`src/rtl/tblink_rpc_cmd_pkg.sv`:
```
// Shared constants for the tblink RPC command sender: FSM encodings,
// completion status codes, packet header offsets and status merging.
package tblink_rpc_cmd_pkg;

   localparam logic [3:0] ST_IDLE     = 4'd0;
   localparam logic [3:0] ST_TX_ADDR  = 4'd1;
   localparam logic [3:0] ST_TX_LEN   = 4'd2;
   localparam logic [3:0] ST_TX_CMD   = 4'd3;
   localparam logic [3:0] ST_TX_PARAM = 4'd4;
   localparam logic [3:0] ST_RX_ADDR  = 4'd5;
   localparam logic [3:0] ST_RX_LEN   = 4'd6;
   localparam logic [3:0] ST_RX_CMD   = 4'd7;
   localparam logic [3:0] ST_RX_DATA  = 4'd8;
   localparam logic [3:0] ST_DONE     = 4'd9;

   localparam logic [1:0] STAT_OK       = 2'd0;
   localparam logic [1:0] STAT_OVF      = 2'd1;
   localparam logic [1:0] STAT_MISMATCH = 2'd2;
   localparam logic [1:0] STAT_TIMEOUT  = 2'd3;

   localparam int HDR_ADDR = 0;
   localparam int HDR_LEN  = 1;
   localparam int HDR_CMD  = 2;

   // Status codes are ordered by precedence, so the stronger one is the larger.
   function automatic logic [1:0] stat_merge(input logic [1:0] cur, input logic [1:0] nxt);
      return (nxt > cur) ? nxt : cur;
   endfunction

endpackage

```
`src/rtl/tblink_rpc_rsp_deser.sv`:
```
// Response payload collector: writes data bytes into the response buffer
// while room remains, counts captured bytes and flags dropped ones.
module tblink_rpc_rsp_deser
   import tblink_rpc_cmd_pkg::*;
#(
   parameter int CMD_RSP_SZ = 1
) (
   input  logic                    clk_i,
   input  logic                    rst_ni,
   input  logic                    clr_i,
   input  logic                    wr_i,
   input  logic [7:0]              dat_i,
   output logic [CMD_RSP_SZ*8-1:0] rsp_o,
   output logic [7:0]              rsp_sz_o,
   output logic [7:0]              idx_o,
   output logic                    ovf_o
);

   localparam logic [7:0] RSP_MAX = 8'(CMD_RSP_SZ);

   logic [CMD_RSP_SZ*8-1:0] rsp_q, rsp_d;
   logic [7:0]              sz_q, sz_d, idx_q, idx_d;

   always_comb begin
      rsp_d = rsp_q;
      sz_d  = sz_q;
      idx_d = idx_q;
      if (clr_i) begin
         rsp_d = '0;
         sz_d  = '0;
         idx_d = '0;
      end else if (wr_i) begin
         for (int i = 0; i < CMD_RSP_SZ; i++)
            if (idx_q == 8'(i)) rsp_d[i*8 +: 8] = dat_i;
         if (sz_q < RSP_MAX) sz_d = sz_q + 8'd1;
         idx_d = idx_q + 8'd1;
      end
   end

   always_ff @(posedge clk_i or negedge rst_ni) begin
      if (!rst_ni) begin
         rsp_q <= '0;
         sz_q  <= '0;
         idx_q <= '0;
      end else begin
         rsp_q <= rsp_d;
         sz_q  <= sz_d;
         idx_q <= idx_d;
      end
   end

   assign rsp_o    = rsp_q;
   assign rsp_sz_o = sz_q;
   assign idx_o    = idx_q;
   assign ovf_o    = wr_i && (idx_q >= RSP_MAX);

endmodule

```
`src/rtl/tblink_rpc_cmdsender.sv`:
```
// Initiator-side command sender: serializes one command from the put/get
// slot as a tblink packet, then collects the response and toggles get.
module tblink_rpc_cmdsender
   import tblink_rpc_cmd_pkg::*;
#(
   parameter int ADDR          = 1,
   parameter int CMD_PARAMS_SZ = 4,
   parameter int CMD_RSP_SZ    = 1,
   parameter int TIMEOUT       = 1024
) (
   input  logic                       uclock,
   input  logic                       reset,
   input  logic [7:0]                 cmd,
   input  logic [7:0]                 cmd_sz,
   input  logic [CMD_PARAMS_SZ*8-1:0] cmd_params,
   input  logic                       cmd_put_i,
   output logic                       cmd_get_i,
   output logic [CMD_RSP_SZ*8-1:0]    cmd_rsp,
   output logic [7:0]                 cmd_rsp_sz,
   output logic [1:0]                 cmd_status,
   output logic [7:0]                 pkto_dat,
   output logic                       pkto_valid,
   input  logic                       pkto_ready,
   input  logic [7:0]                 pkti_dat,
   input  logic                       pkti_valid,
   output logic                       pkti_ready
);

   localparam int         TW     = (TIMEOUT > 1) ? $clog2(TIMEOUT) : 1;
   localparam logic [TW-1:0] TO_MAX = TW'(TIMEOUT - 1);
   localparam logic [7:0] PSZ    = 8'(CMD_PARAMS_SZ);

   logic [3:0]                 state_q, state_d;
   logic                       get_q, get_d;
   logic [1:0]                 stat_q, stat_d;
   logic                       vld_q, vld_d, rdy_q, rdy_d;
   logic [7:0]                 dat_q, dat_d;
   logic [7:0]                 cmd_q, cmd_d, n_q, n_d, idx_q, idx_d, len_q, len_d;
   logic [CMD_PARAMS_SZ*8-1:0] prm_q, prm_d;
   logic [TW-1:0]              to_q, to_d;
   logic                       tx_acc, rx_acc, clr, dwr, dovf;
   logic [7:0]                 didx;

   assign tx_acc = vld_q && pkto_ready;
   assign rx_acc = pkti_valid && rdy_q;

   always_comb begin
      state_d = state_q;
      get_d   = get_q;
      stat_d  = stat_q;
      vld_d   = vld_q;
      dat_d   = dat_q;
      cmd_d   = cmd_q;
      n_d     = n_q;
      idx_d   = idx_q;
      len_d   = len_q;
      prm_d   = prm_q;
      to_d    = to_q;
      clr     = 1'b0;
      dwr     = 1'b0;
      case (state_q)
         ST_IDLE: if (cmd_put_i != get_q) begin
            cmd_d   = cmd;
            n_d     = (cmd_sz > PSZ) ? PSZ : cmd_sz;
            prm_d   = cmd_params;
            stat_d  = (cmd_sz > PSZ) ? STAT_OVF : STAT_OK;
            to_d    = '0;
            clr     = 1'b1;
            vld_d   = 1'b1;
            dat_d   = 8'(ADDR);
            state_d = ST_TX_ADDR;
         end
         ST_TX_ADDR: if (tx_acc) begin
            dat_d   = n_q + 8'd1;
            state_d = ST_TX_LEN;
         end
         ST_TX_LEN: if (tx_acc) begin
            dat_d   = cmd_q;
            state_d = ST_TX_CMD;
         end
         ST_TX_CMD: if (tx_acc) begin
            idx_d = '0;
            if (n_q != 8'd0) begin
               dat_d   = prm_q[7:0];
               state_d = ST_TX_PARAM;
            end else begin
               vld_d   = 1'b0;
               state_d = ST_RX_ADDR;
            end
         end
         ST_TX_PARAM: if (tx_acc) begin
            if (idx_q == n_q - 8'd1) begin
               vld_d   = 1'b0;
               state_d = ST_RX_ADDR;
            end else begin
               idx_d = idx_q + 8'd1;
               for (int i = 0; i < CMD_PARAMS_SZ; i++)
                  if (idx_d == 8'(i)) dat_d = prm_q[i*8 +: 8];
            end
         end
         ST_RX_ADDR: begin
            // A byte arriving on the final count still wins over the timeout.
            if (rx_acc) state_d = ST_RX_LEN;
            else if (TIMEOUT != 0 && to_q == TO_MAX) begin
               stat_d  = stat_merge(stat_q, STAT_TIMEOUT);
               state_d = ST_DONE;
            end else to_d = to_q + 1'b1;
         end
         ST_RX_LEN: if (rx_acc) begin
            len_d = pkti_dat;
            if (pkti_dat == 8'd0) begin
               stat_d  = stat_merge(stat_q, STAT_MISMATCH);
               state_d = ST_DONE;
            end else state_d = ST_RX_CMD;
         end
         ST_RX_CMD: if (rx_acc) begin
            if (pkti_dat != cmd_q) stat_d = stat_merge(stat_q, STAT_MISMATCH);
            state_d = (len_q == 8'd1) ? ST_DONE : ST_RX_DATA;
         end
         ST_RX_DATA: if (rx_acc) begin
            dwr = 1'b1;
            if (dovf) stat_d = stat_merge(stat_q, STAT_OVF);
            if (didx + 8'd1 == len_q - 8'd1) state_d = ST_DONE;
         end
         ST_DONE: begin
            get_d   = ~get_q;
            state_d = ST_IDLE;
         end
         default: state_d = ST_IDLE;
      endcase
      rdy_d = (state_d == ST_IDLE) || (state_d >= ST_RX_ADDR && state_d <= ST_RX_DATA);
   end

   always_ff @(posedge uclock or negedge reset) begin
      if (!reset) begin
         state_q <= ST_IDLE;
         get_q   <= 1'b0;
         stat_q  <= STAT_OK;
         vld_q   <= 1'b0;
         rdy_q   <= 1'b0;
         dat_q   <= '0;
         cmd_q   <= '0;
         n_q     <= '0;
         idx_q   <= '0;
         len_q   <= '0;
         prm_q   <= '0;
         to_q    <= '0;
      end else begin
         state_q <= state_d;
         get_q   <= get_d;
         stat_q  <= stat_d;
         vld_q   <= vld_d;
         rdy_q   <= rdy_d;
         dat_q   <= dat_d;
         cmd_q   <= cmd_d;
         n_q     <= n_d;
         idx_q   <= idx_d;
         len_q   <= len_d;
         prm_q   <= prm_d;
         to_q    <= to_d;
      end
   end

   tblink_rpc_rsp_deser #(.CMD_RSP_SZ(CMD_RSP_SZ)) u_deser (
      .clk_i    (uclock),
      .rst_ni   (reset),
      .clr_i    (clr),
      .wr_i     (dwr),
      .dat_i    (pkti_dat),
      .rsp_o    (cmd_rsp),
      .rsp_sz_o (cmd_rsp_sz),
      .idx_o    (didx),
      .ovf_o    (dovf)
   );

   assign cmd_get_i  = get_q;
   assign cmd_status = stat_q;
   assign pkto_dat   = dat_q;
   assign pkto_valid = vld_q;
   assign pkti_ready = rdy_q;

endmodule

```
`config.mk`:
```
export PLATFORM = ihp-sg13g2
export DESIGN_NAME = tblink_rpc_cmdsender
export DESIGN_NICKNAME = d
export VERILOG_FILES = /design/src/rtl/tblink_rpc_cmd_pkg.sv /design/src/rtl/tblink_rpc_rsp_deser.sv /design/src/rtl/tblink_rpc_cmdsender.sv
export SDC_FILE = /design/constraint.sdc
export NUM_CORES = 1
export LEC_CHECK = 0
export BUFFER_PORTS_ARGS = -buffer_cell sg13g2_buf_2
export CAP_MARGIN = 15
export CORE_UTILIZATION = 58
export CTS_CLUSTER_SIZE = 8
export DETAILED_ROUTE_END_ITERATION = 8
export PLACE_DENSITY = 0.89
export REMOVE_ABC_BUFFERS = 1
export SLEW_MARGIN = 0
export SYNTH_ARGS = -nofsm -noshare
export SYNTH_HDL_FRONTEND = slang
export SYNTH_SLANG_ARGS = --single-unit
```
`constraint.sdc`:
```
create_clock -name uclock -period 1.8 [get_ports uclock]
set_clock_uncertainty 0.1 [all_clocks]
set_input_delay 0.09 -clock uclock [delete_from_list [all_inputs] [get_ports uclock]]
set_output_delay 0.09 -clock uclock [all_outputs]
set_load 0.02 [all_outputs]
```
==> run metrics, run 1 <==
status finished with violations; violated checks max-fanout violations; Synth Instances 658; Filler Cell Count 774; routed len/inst 28.7 um; Tmin final 1.71 ns; Hold WC Path Type in2reg; First-pass DRT Iterations 5; top post-synthesis cells by area dfrbpq_1 48%, mux2_1 11%, o21ai_1 4.9%, nand2_1 3.6%, nand3_1 2.9%; Crit path max-delay family simple AND/OR/NAND/NOR gates; total grt overflow 0; required time of the critical path 1.93 ns; clock sinks 110; Reg clk slew, reported paths 0.04 ns; Non-Filler Instances 852; Max clock buf depth 2; quantity of I/O buffers inserted on ports 89; core box area 18800 um2; Setup crit start kind flip-flop; leading area contributor after synthesis dfrbpq_1; CP Max Fanout 7; die height 174 um; top-area cell type share of the netlist area 48.1%; period utilization 94.8%; placed cell count 767; min-delay src cmd_sz[4]; number of hold violations in the final report 0; Layout area overhead 20.1%; WP buf/inv 2; die area 30200 um2; setup tns final 0 ns; initial cell density of the core 59.5%; Worst Setup SP idx_q[4]$_DFFE_PN0P_; CTS root buffer buf_4; Crit. End Element flip-flop; Crit Path Class reg2reg; CP max stage delay 0.22 ns; H-tree depth reported by CTS 4; Final Slew Violations 0; fmax 0.586 GHz; starting DRC count in detailed routing 560; number of buffers created by CTS 17; sequential fraction of the synthesis area 48.1%; max-fanout violation count 1; Ant. Diodes 0; count leader, synth dfrbpq_1; io pins 90; Via density 6.70; synthesized area per cell 17.0 um2; YS warnings 1; most used cell, CP o21ai_1; vias in the first global route 5388; fin area 13400 um2; Final setup viols 0; Most used DFF post-synth dfrbpq_1; WP data arrival 1.83 ns; crit path cell chain or4_1 -> o21ai_1 -> nand4_1 -> o21ai_1 -> buf_2 -> buf_1 -> nand2b_1 -> nand2_1 -> a21o_1; post-synthesis cell type count 36; antenna viol nets, final 0; mapped cell area 11200 um2; Slowest cell on crit path or4_1; Area after DPL 12000 um2; Synth Register Bits 110; worst skew pair latency 0.34 ns; vias 5708; total wire length 24400 um; DP Worst Slack 0.105 ns; pin count of the biggest net entering global routing 17; Power Dens Cells 695 nW/um2; CTS tree done; # DRC 0; Die Wd 174 um; Worst slew margin 89.1%; leak pwr 445 nW; initial antenna violation count 0; origin of the critical flop-to-flop path idx_q[4]$_DFFE_PN0P_; row count 36; final core occ 71.4%; maximum vdd ir drop 8960 uV; MaxCap Viol Count 0; final net count 913; GRT Util Overall 10.7%; share of cells above drive strength 1 14.9%; DPL Wire Length 17500 um; first-pass GRT wire length 37200 um; TAP cells 0; Post-synth top cells 110 x dfrbpq_1, 65 x mux2_1, 61 x o21ai_1; Worst-Margin Slew 0.273 ns; setup ws final 0.0931 ns; GPL Wtd Cong 0.535
flip-flops by register name, indices dropped and copies added (netlist names):
| signal | flops |
|---|---|
| cmd_get_i | 1 |
| cmd_q | 8 |
| cmd_status | 2 |
| idx_q | 8 |
| len_q | 8 |
| n_q | 3 |
| pkti_ready | 1 |
| pkto_dat | 8 |
| pkto_valid | 1 |
| prm_q | 32 |
| state_q | 4 |
| to_q | 10 |
| u_deser.idx_o | 8 |
| u_deser.rsp_o | 8 |
| u_deser.rsp_sz_o | 8 |
metrics by stage:
step / power, W / hold WS (ns)
after floorplan: 0.00692 / 0.0856
after global placement: 0.00768 / 0.159
after detailed placement: 0.00786 / 0.164
after CTS: 0.00917 / 0.0841
after global routing: 0.00978 / 0.106
final: 0.00934 / 0.0956
layout by cell type, fill, tap and decap left out, types with 19 or more instances in the layout:
cell	count
buf_2	97
a21oi_1	32
mux2_1	65
xor2_1	21
nand2_1	56
and2_1	19
buf_1	73
inv_1	20
nand3_1	36
nor2_1	44
dlygate4sd3_1	57
dfrbpq_1	110
o21ai_1	61
layout make-up:
class	count	area, um2	area share [%]
Clock inverter	2	10.9	0.0810
Timing Repair Buffer	227	2340	17.4
Clock buffer	17	392	2.92
Inverter	18	98.0	0.729
Multi-Input combinational cell	478	5210	38.8
Sequential cell	110	5390	40.1
final timing paths:
| kind | end | slack (ns) | depth (start not counted) |
|---|---|---|---|
| worst max-delay path | idx_q[6]$_DFFE_PN0P_ | 0.09 | 9 |
| worst min-delay path | cmd_status[0]$_DFFE_PN0P_ | 0.1 | 6 |
| worst max register to register | idx_q[6]$_DFFE_PN0P_ | 0.09 | 9 |
| worst min register to register | u_deser.rsp_sz_o[3]$_DFFE_PN0P_ | 0.19 | 1 |
| max in group asynchronous | len_q[5]$_DFFE_PN0P_ | 0.74 | 4 |
| min in group asynchronous | prm_q[11]$_DFFE_PN0P_ | 0.27 | 2 |
worst reg2reg max path, stage delays in order, from the launching register on:
cell	delay [ns]
dfrbpq_1	0.21
or4_1	0.23
o21ai_1	0.09
nand4_1	0.21
o21ai_1	0.20
buf_2	0.17
buf_1	0.11
nand2b_1	0.08
nand2_1	0.07
a21o_1	0.13
per-layer routing:
| metal | up-vias | GRT usage, % | wire length (um) | part of all wire, % |
|---|---|---|---|---|
| Metal1 | 2764 | - | - | - |
| Metal2 | 2642 | 30.4 | 13500 | 55 |
| Metal3 | 291 | 14.0 | 9140 | 37 |
| Metal4 | 11 | 0.313 | 1690 | 6.9 |
| Metal5 | - | 0 | 46 | 0.19 |
kinds of logic (layout without fill, tap and decap cells):
kind of cell / after synthesis / in the layout / share of synthesized area, %
xor gates and xnor gates: 34 / 34 / 4.41
DFF: 110 / 110 / 48.1
AOI/OAI and AO/OA: 128 / 128 / 11.3
and+or+nand+nor: 251 / 251 / 20.2
muxes: 65 / 65 / 10.5
buffers and inverters: 70 / 264 / 5.35
power by group:
group | switching, W | internal (W)
Clock | 0.000576 | 0.000675
Sequential | 0.000456 | 0.00439
Combinational | 0.00169 | 0.00155
timing repair:
| action | 4_1_cts | 5_1_grt |
|---|---|---|
| hold buffers | 57 | 0 |
| setup endpoints to repair | 0 | 7 |
| setup buffers | 0 | 9 |
| gates resized for setup | 0 | 6 |
| endpoints found under the hold margin | 65 | 0 |
No activity file was read; power rests on OpenSTA's default activity.
==> run 2, diff against run 1 <==
Settings changed: PLACE_DENSITY 0.89 to not set, PLACE_DENSITY_LB_ADDON set to 0.1, REMOVE_ABC_BUFFERS 1 to not set.
==> run 2 against run 1 <==
Compared with the run above: hold slack got worse by 0.039 ns; clock power about the same; fmax rose by 1.9%; largest power group unchanged; the run still ends with max-fanout violations unresolved; first-iteration DRC count shrank 36%; non-clock buffer count down 11; critical path type unchanged.
==> run metrics, run 2 (synthesized netlist as in run 1, its figures left out) <==
Tmin final 1.67 ns; Setup crit start kind flip-flop; pin count of the biggest net entering global routing 17; Non-Filler Instances 841; final net count 902; total grt overflow 0; Max clock buf depth 2; core box area 18800 um2; starting DRC count in detailed routing 356; GPL Wtd Cong 0.501; row count 36; clock sinks 110; setup bufs post-CTS 0; Power Dens Cells 688 nW/um2; largest register by flop count prm_q; Metal2 WL 12700 um; routed len/inst 26.5 um; initial antenna violation count 0; die height 174 um; worst skew pair latency 0.34 ns; r2r setup slk 0.13 ns; maximum vdd ir drop 5810 uV; WP data arrival 1.80 ns; violated checks max-fanout violations; quantity of I/O buffers inserted on ports 89; Crit. End Element flip-flop; initial cell density of the core 59.5%; Via density 6.26; antenna viol nets, final 0; Crit Path Class reg2reg; required time of the critical path 1.92 ns; CTS root buffer buf_4; routed wl Metal4 528 um; TAP cells 0; Post-Syn Nets 719; GRT Util Overall 9.93%; status finished with violations; MaxCap Viol Count 0; origin of the critical flop-to-flop path u_deser.idx_o[0]$_DFFE_PN0P_; max-fanout violation count 1; Final setup viols 0; setup ws final 0.125 ns; period utilization 93.0%; # DRC 0; DP Worst Slack 0.136 ns; routed wl Metal3 9060 um; DPL Wire Length 16800 um; vias 5266; First-pass DRT Iterations 4; CP Max Fanout 8; io pins 90; die area 30200 um2; placed cell count 768; vias in the first global route 5307; first-pass GRT wire length 35200 um; Final Slew Violations 0; Ant. Diodes 0; final core occ 70.9%; max FFs per register 32; CTS tree done; share of cells above drive strength 1 14.3%; fmax 0.597 GHz; leak pwr 436 nW; R2R Path End pkti_ready$_DFF_PN0_; setup tns final 0 ns; RSZ-0062 raised after global routing false; number of buffers created by CTS 17; most common cell after layout, fill and taps aside dfrbpq_1; Worst Reg2Reg Path Length in Cells 7; Worst Setup SP u_deser.idx_o[0]$_DFFE_PN0P_; number of hold violations in the final report 0; commonest cells after routing, fill and taps aside 110 x dfrbpq_1, 92 x buf_2, 69 x buf_1; top flop regs prm_q (32), to_q (10); Worst slew margin 87.9%; Die Wd 174 um; Worst-Margin Slew 0.304 ns; H-tree depth reported by CTS 4; Hold WC Path Type in2async; Reg clk slew, reported paths 0.04 ns; Layout area overhead 19.1%; total wire length 22200 um; Post-CTS Resized 0
run 2: cell count changes in the layout (fill, tap and decap cells not counted), sizes merged:
cell / change
dlygate4sd3: -3
buf: -8
run 2: worst max path at each step:
stage	end	slack, ns	cells past startpoint
2_1_floorplan	pkti_ready$_DFF_PN0_	0.30	10
3_3_place_gp	pkti_ready$_DFF_PN0_	0.18	7
3_5_place_dp	pkti_ready$_DFF_PN0_	0.14	7
4_1_cts	pkti_ready$_DFF_PN0_	0.13	7
5_1_grt	pkto_dat[2]$_DFFE_PN0P_	0.03	7
6_report	pkti_ready$_DFF_PN0_	0.13	7
run 2: cell type report:
type | count | area (um2)
multi-input combinational | 478 | 5210
fill | 846 | 5480
clock inverter | 2 | 10.9
timing repair buffer | 216 | 2240
clock buffer | 17 | 392
inverter | 18 | 98.0
sequential | 110 | 5390
run 2: power by group:
group | switching [W] | internal (W)
registers | 0.000434 | 0.00439
clock network | 0.000566 | 0.000675
logic | 0.00157 | 0.00154
run 2: routing by layer:
| layer | part of all wire [%] | GRT usage (%) | vias up |
|---|---|---|---|
| Metal4 | 2.4 | 0 | 0 |
| Metal3 | 41 | 14.1 | 111 |
| Metal1 | - | - | 2739 |
| Metal2 | 57 | 27.1 | 2416 |
| Metal5 | 0 | 0 | - |
run 2: what timing repair did:
action                                 CTS  global route
hold buffers                            54             0
endpoints found under the hold margin   61             0
setup endpoints to repair                0             0
run 2: critical path, stage by stage, from the launching register on:
cell      delay [ns]
dfrbpq_1        0.27
and4_1          0.26
and3_1          0.24
mux2_1          0.14
a22oi_1         0.09
or4_1           0.25
nand2_1         0.06
mux2_1          0.16
run 2: per-stage QoR:
| stage | total power, W | cell area, um2 | hold WS [ns] |
|---|---|---|---|
| 2_1_floorplan | 0.00712 | 11200 | 0.0856 |
| 3_3_place_gp | 0.00777 | 12100 | 0.155 |
| 3_5_place_dp | 0.00786 | 12100 | 0.162 |
| 4_1_cts | 0.00917 | 13300 | 0.0469 |
| 5_1_grt | 0.00965 | 13300 | 0.0600 |
| 6_report | 0.00917 | 13300 | 0.0570 |
==> run 3, diff against run 2 <==
Settings changed: SYNTH_HIERARCHICAL set to 1.
==> run 3 against run 2 <==
Compared with the run above: the flow still finishes with violations (max-fanout violations); non-clock buffer count decreased by 2; first-iteration DRC count decreased by 19%; synthesized area increased by 0.19%; count of clock-buffer cells in the layout unchanged; core utilization increased by 2.0 points; die area increased by 0.16%; critical endpoint is now pkto_dat[4]$_DFFE_PN0P_; largest cell class unchanged; highest routed layer is now Metal5.
==> run metrics, run 3 <==
Synth Register Bits 110; Layout area overhead 22.7%; row count 36; Post-Syn Nets 696; Pint 0.00720 W; Area after DPL 12100 um2; WP data arrival 1.72 ns; Synth Instances 635; Via density 6.40; count leader, synth dfrbpq_1; Post-synth top cells 110 x dfrbpq_1, 81 x mux2_1, 53 x o21ai_1; die area 30300 um2; Setup crit start kind flip-flop; clock sinks 110; Final setup viols 0; first-pass GRT wire length 36000 um; synthesized area per cell 17.7 um2; sequential fraction of the synthesis area 48.1%; Crit. End Element flip-flop; Seq pwr share 48.4%; Ant. Diodes 0; core box area 18900 um2; Hold WC Path Type in2reg; routed len/inst 27.4 um; First-pass DRT Iterations 4; Final Slew Violations 0; worst skew pair latency 0.29 ns; largest register by flop count prm_q; total wire length 22700 um; io pins 90; YS warnings 4; Die Wd 174 um; total grt overflow 0; final net count 889; Worst-Margin Slew 0.301 ns; commonest cells after routing, fill and taps aside 110 x dfrbpq_1, 94 x buf_2, 81 x mux2_1; leading area contributor after synthesis dfrbpq_1; initial antenna violation count 0; starting DRC count in detailed routing 290; Switch Pwr 0.00261 W; vias 5297; max-fanout violation count 1; TAP cells 0; MaxCap Viol Count 0; origin of the critical flop-to-flop path n_q[0]$_DFFE_PN0P_; Crit Path Class reg2reg; top post-synthesis cells by area dfrbpq_1 48%, mux2_1 13%, o21ai_1 4.3%, xnor2_1 3.2%, nor2b_1 3.0%; min-delay src cmd_sz[6]; Tmin final 1.65 ns; number of buffers created by CTS 17; CTS root buffer buf_8; # DRC 0; top-area cell type share of the netlist area 48.1%; setup tns final 0 ns; CTS tree done; initial cell density of the core 59.4%; vias in the first global route 5339; H-tree depth reported by CTS 4; antenna viol nets, final 0; RSZ-0062 raised after global routing false; required time of the critical path 1.87 ns; maximum vdd ir drop 14400 uV; mapped cell area 11200 um2; CP Max Fanout 8; fmax 0.605 GHz; DPL Wire Length 16600 um; die height 174 um; setup ws final 0.147 ns; Comb pwr share 31.2%; share of cells above drive strength 1 15.7%; most common cell after layout, fill and taps aside dfrbpq_1; pin count of the biggest net entering global routing 17; leak pwr 430 nW; net switching fraction of the power 26.6%; Max clock buf depth 2; post-synthesis cell type count 38; top flop regs prm_q (32), to_q (10); Power Dens Cells 714 nW/um2; Most used DFF post-synth dfrbpq_1; quantity of I/O buffers inserted on ports 89; GPL Wtd Cong 0.510; number of hold violations in the final report 0; GRT Util Overall 10.2%; period utilization 91.8%; Worst slew margin 88.0%; DP Worst Slack 0.135 ns; violated checks max-fanout violations; fin area 13800 um2; Reg clk slew, reported paths 0.03 ns; Worst Setup SP n_q[0]$_DFFE_PN0P_; clock network fraction of design power 20.4%; status finished with violations; max FFs per register 32
==> run 3: changes by cell type in the layout (fill, tap and decap cells not counted), moves of 9 or more <==
cell | previous run | this run
buf_8 | 17 | 3
xnor2_1 | 13 | 25
buf_16 | 0 | 16
nor2b_1 | 15 | 37
mux2_1 | 65 | 81
xor2_1 | 21 | 12
nand2_1 | 56 | 43
==> run 3: final timing paths <==
kind,to,slack [ns],depth (start not counted)
min reg2reg,u_deser/rsp_sz_o[4]$_DFFE_PN0P_,0.19,1
min,n_q[2]$_DFFE_PN0P_,0.02,4
max,pkto_dat[4]$_DFFE_PN0P_,0.15,7
max reg2reg,pkto_dat[4]$_DFFE_PN0P_,0.15,7
min in group asynchronous,pkto_valid$_DFFE_PN0P_,0.15,2
max in group asynchronous,u_deser/rsp_sz_o[7]$_DFFE_PN0P_,1.10,3
==> run 3: timing repair <==
item,CTS,global route
resized for setup,0,1
setup buffers,0,1
hold buffers,54,0
setup endpoints to repair,0,2
endpoints found under the hold margin,60,0
==> run 3: power by group through the flow <==
| stage | clock (W) | combinational, W | sequential (W) |
|---|---|---|---|
| final | 0.00200 | 0.00307 | 0.00475 |
| after global routing | 0.00211 | 0.00336 | 0.00482 |
| after CTS | 0.00203 | 0.00301 | 0.00475 |
| after detailed placement | 0 | 0.00291 | 0.00478 |
| after floorplan | 0 | 0.00236 | 0.00466 |
| after global placement | 0 | 0.00285 | 0.00476 |
==> run 3: logic make-up after synthesis <==
kind of cell	count (synthesis)	share of synthesized area [%]
compound gates	111	9.75
xor+xnor	37	4.79
buf+inv	62	5.29
flops	110	48.1
mux	81	13.1
simple gates	234	19.0
==> run 3: metrics by stage <==
step	utilization, %	hold slack (ns)	instances	total power (W)
2_1_floorplan	-	0.0856	635	0.00703
3_3_place_gp	64.1	0.169	754	0.00761
3_5_place_dp	64.1	0.176	754	0.00769
4_1_cts	72.8	0.00118	827	0.00979
5_1_grt	72.9	0.0336	828	0.0103
6_report	72.9	0.0249	828	0.00982
==> run 3: worst max-delay path, cell delays in order (launching register included) <==
cell and delay, ns:
dfrbpq_1 0.28, xnor2_1 0.15, mux2_1 0.14, a22oi_1 0.09, a22oi_1 0.15, a21o_1 0.15, a21oi_2 0.24, mux2_1 0.23
==> run 3: final cells by class <==
class,instances,area [um2]
Clock inverter,2,10.9
Fill cell,803,5120
Timing Repair Buffer,214,2250
Inverter,22,122
Multi-Input combinational cell,463,5240
Clock buffer,17,749
Sequential cell,110,5390
==> run 3: metal layers <==
layer,routed length [um],part of all wire (%),global-route usage (%)
Metal5,12,0.053,0
Metal4,799,3.5,0
Metal3,9020,40,14.0
Metal2,12800,57,28.5
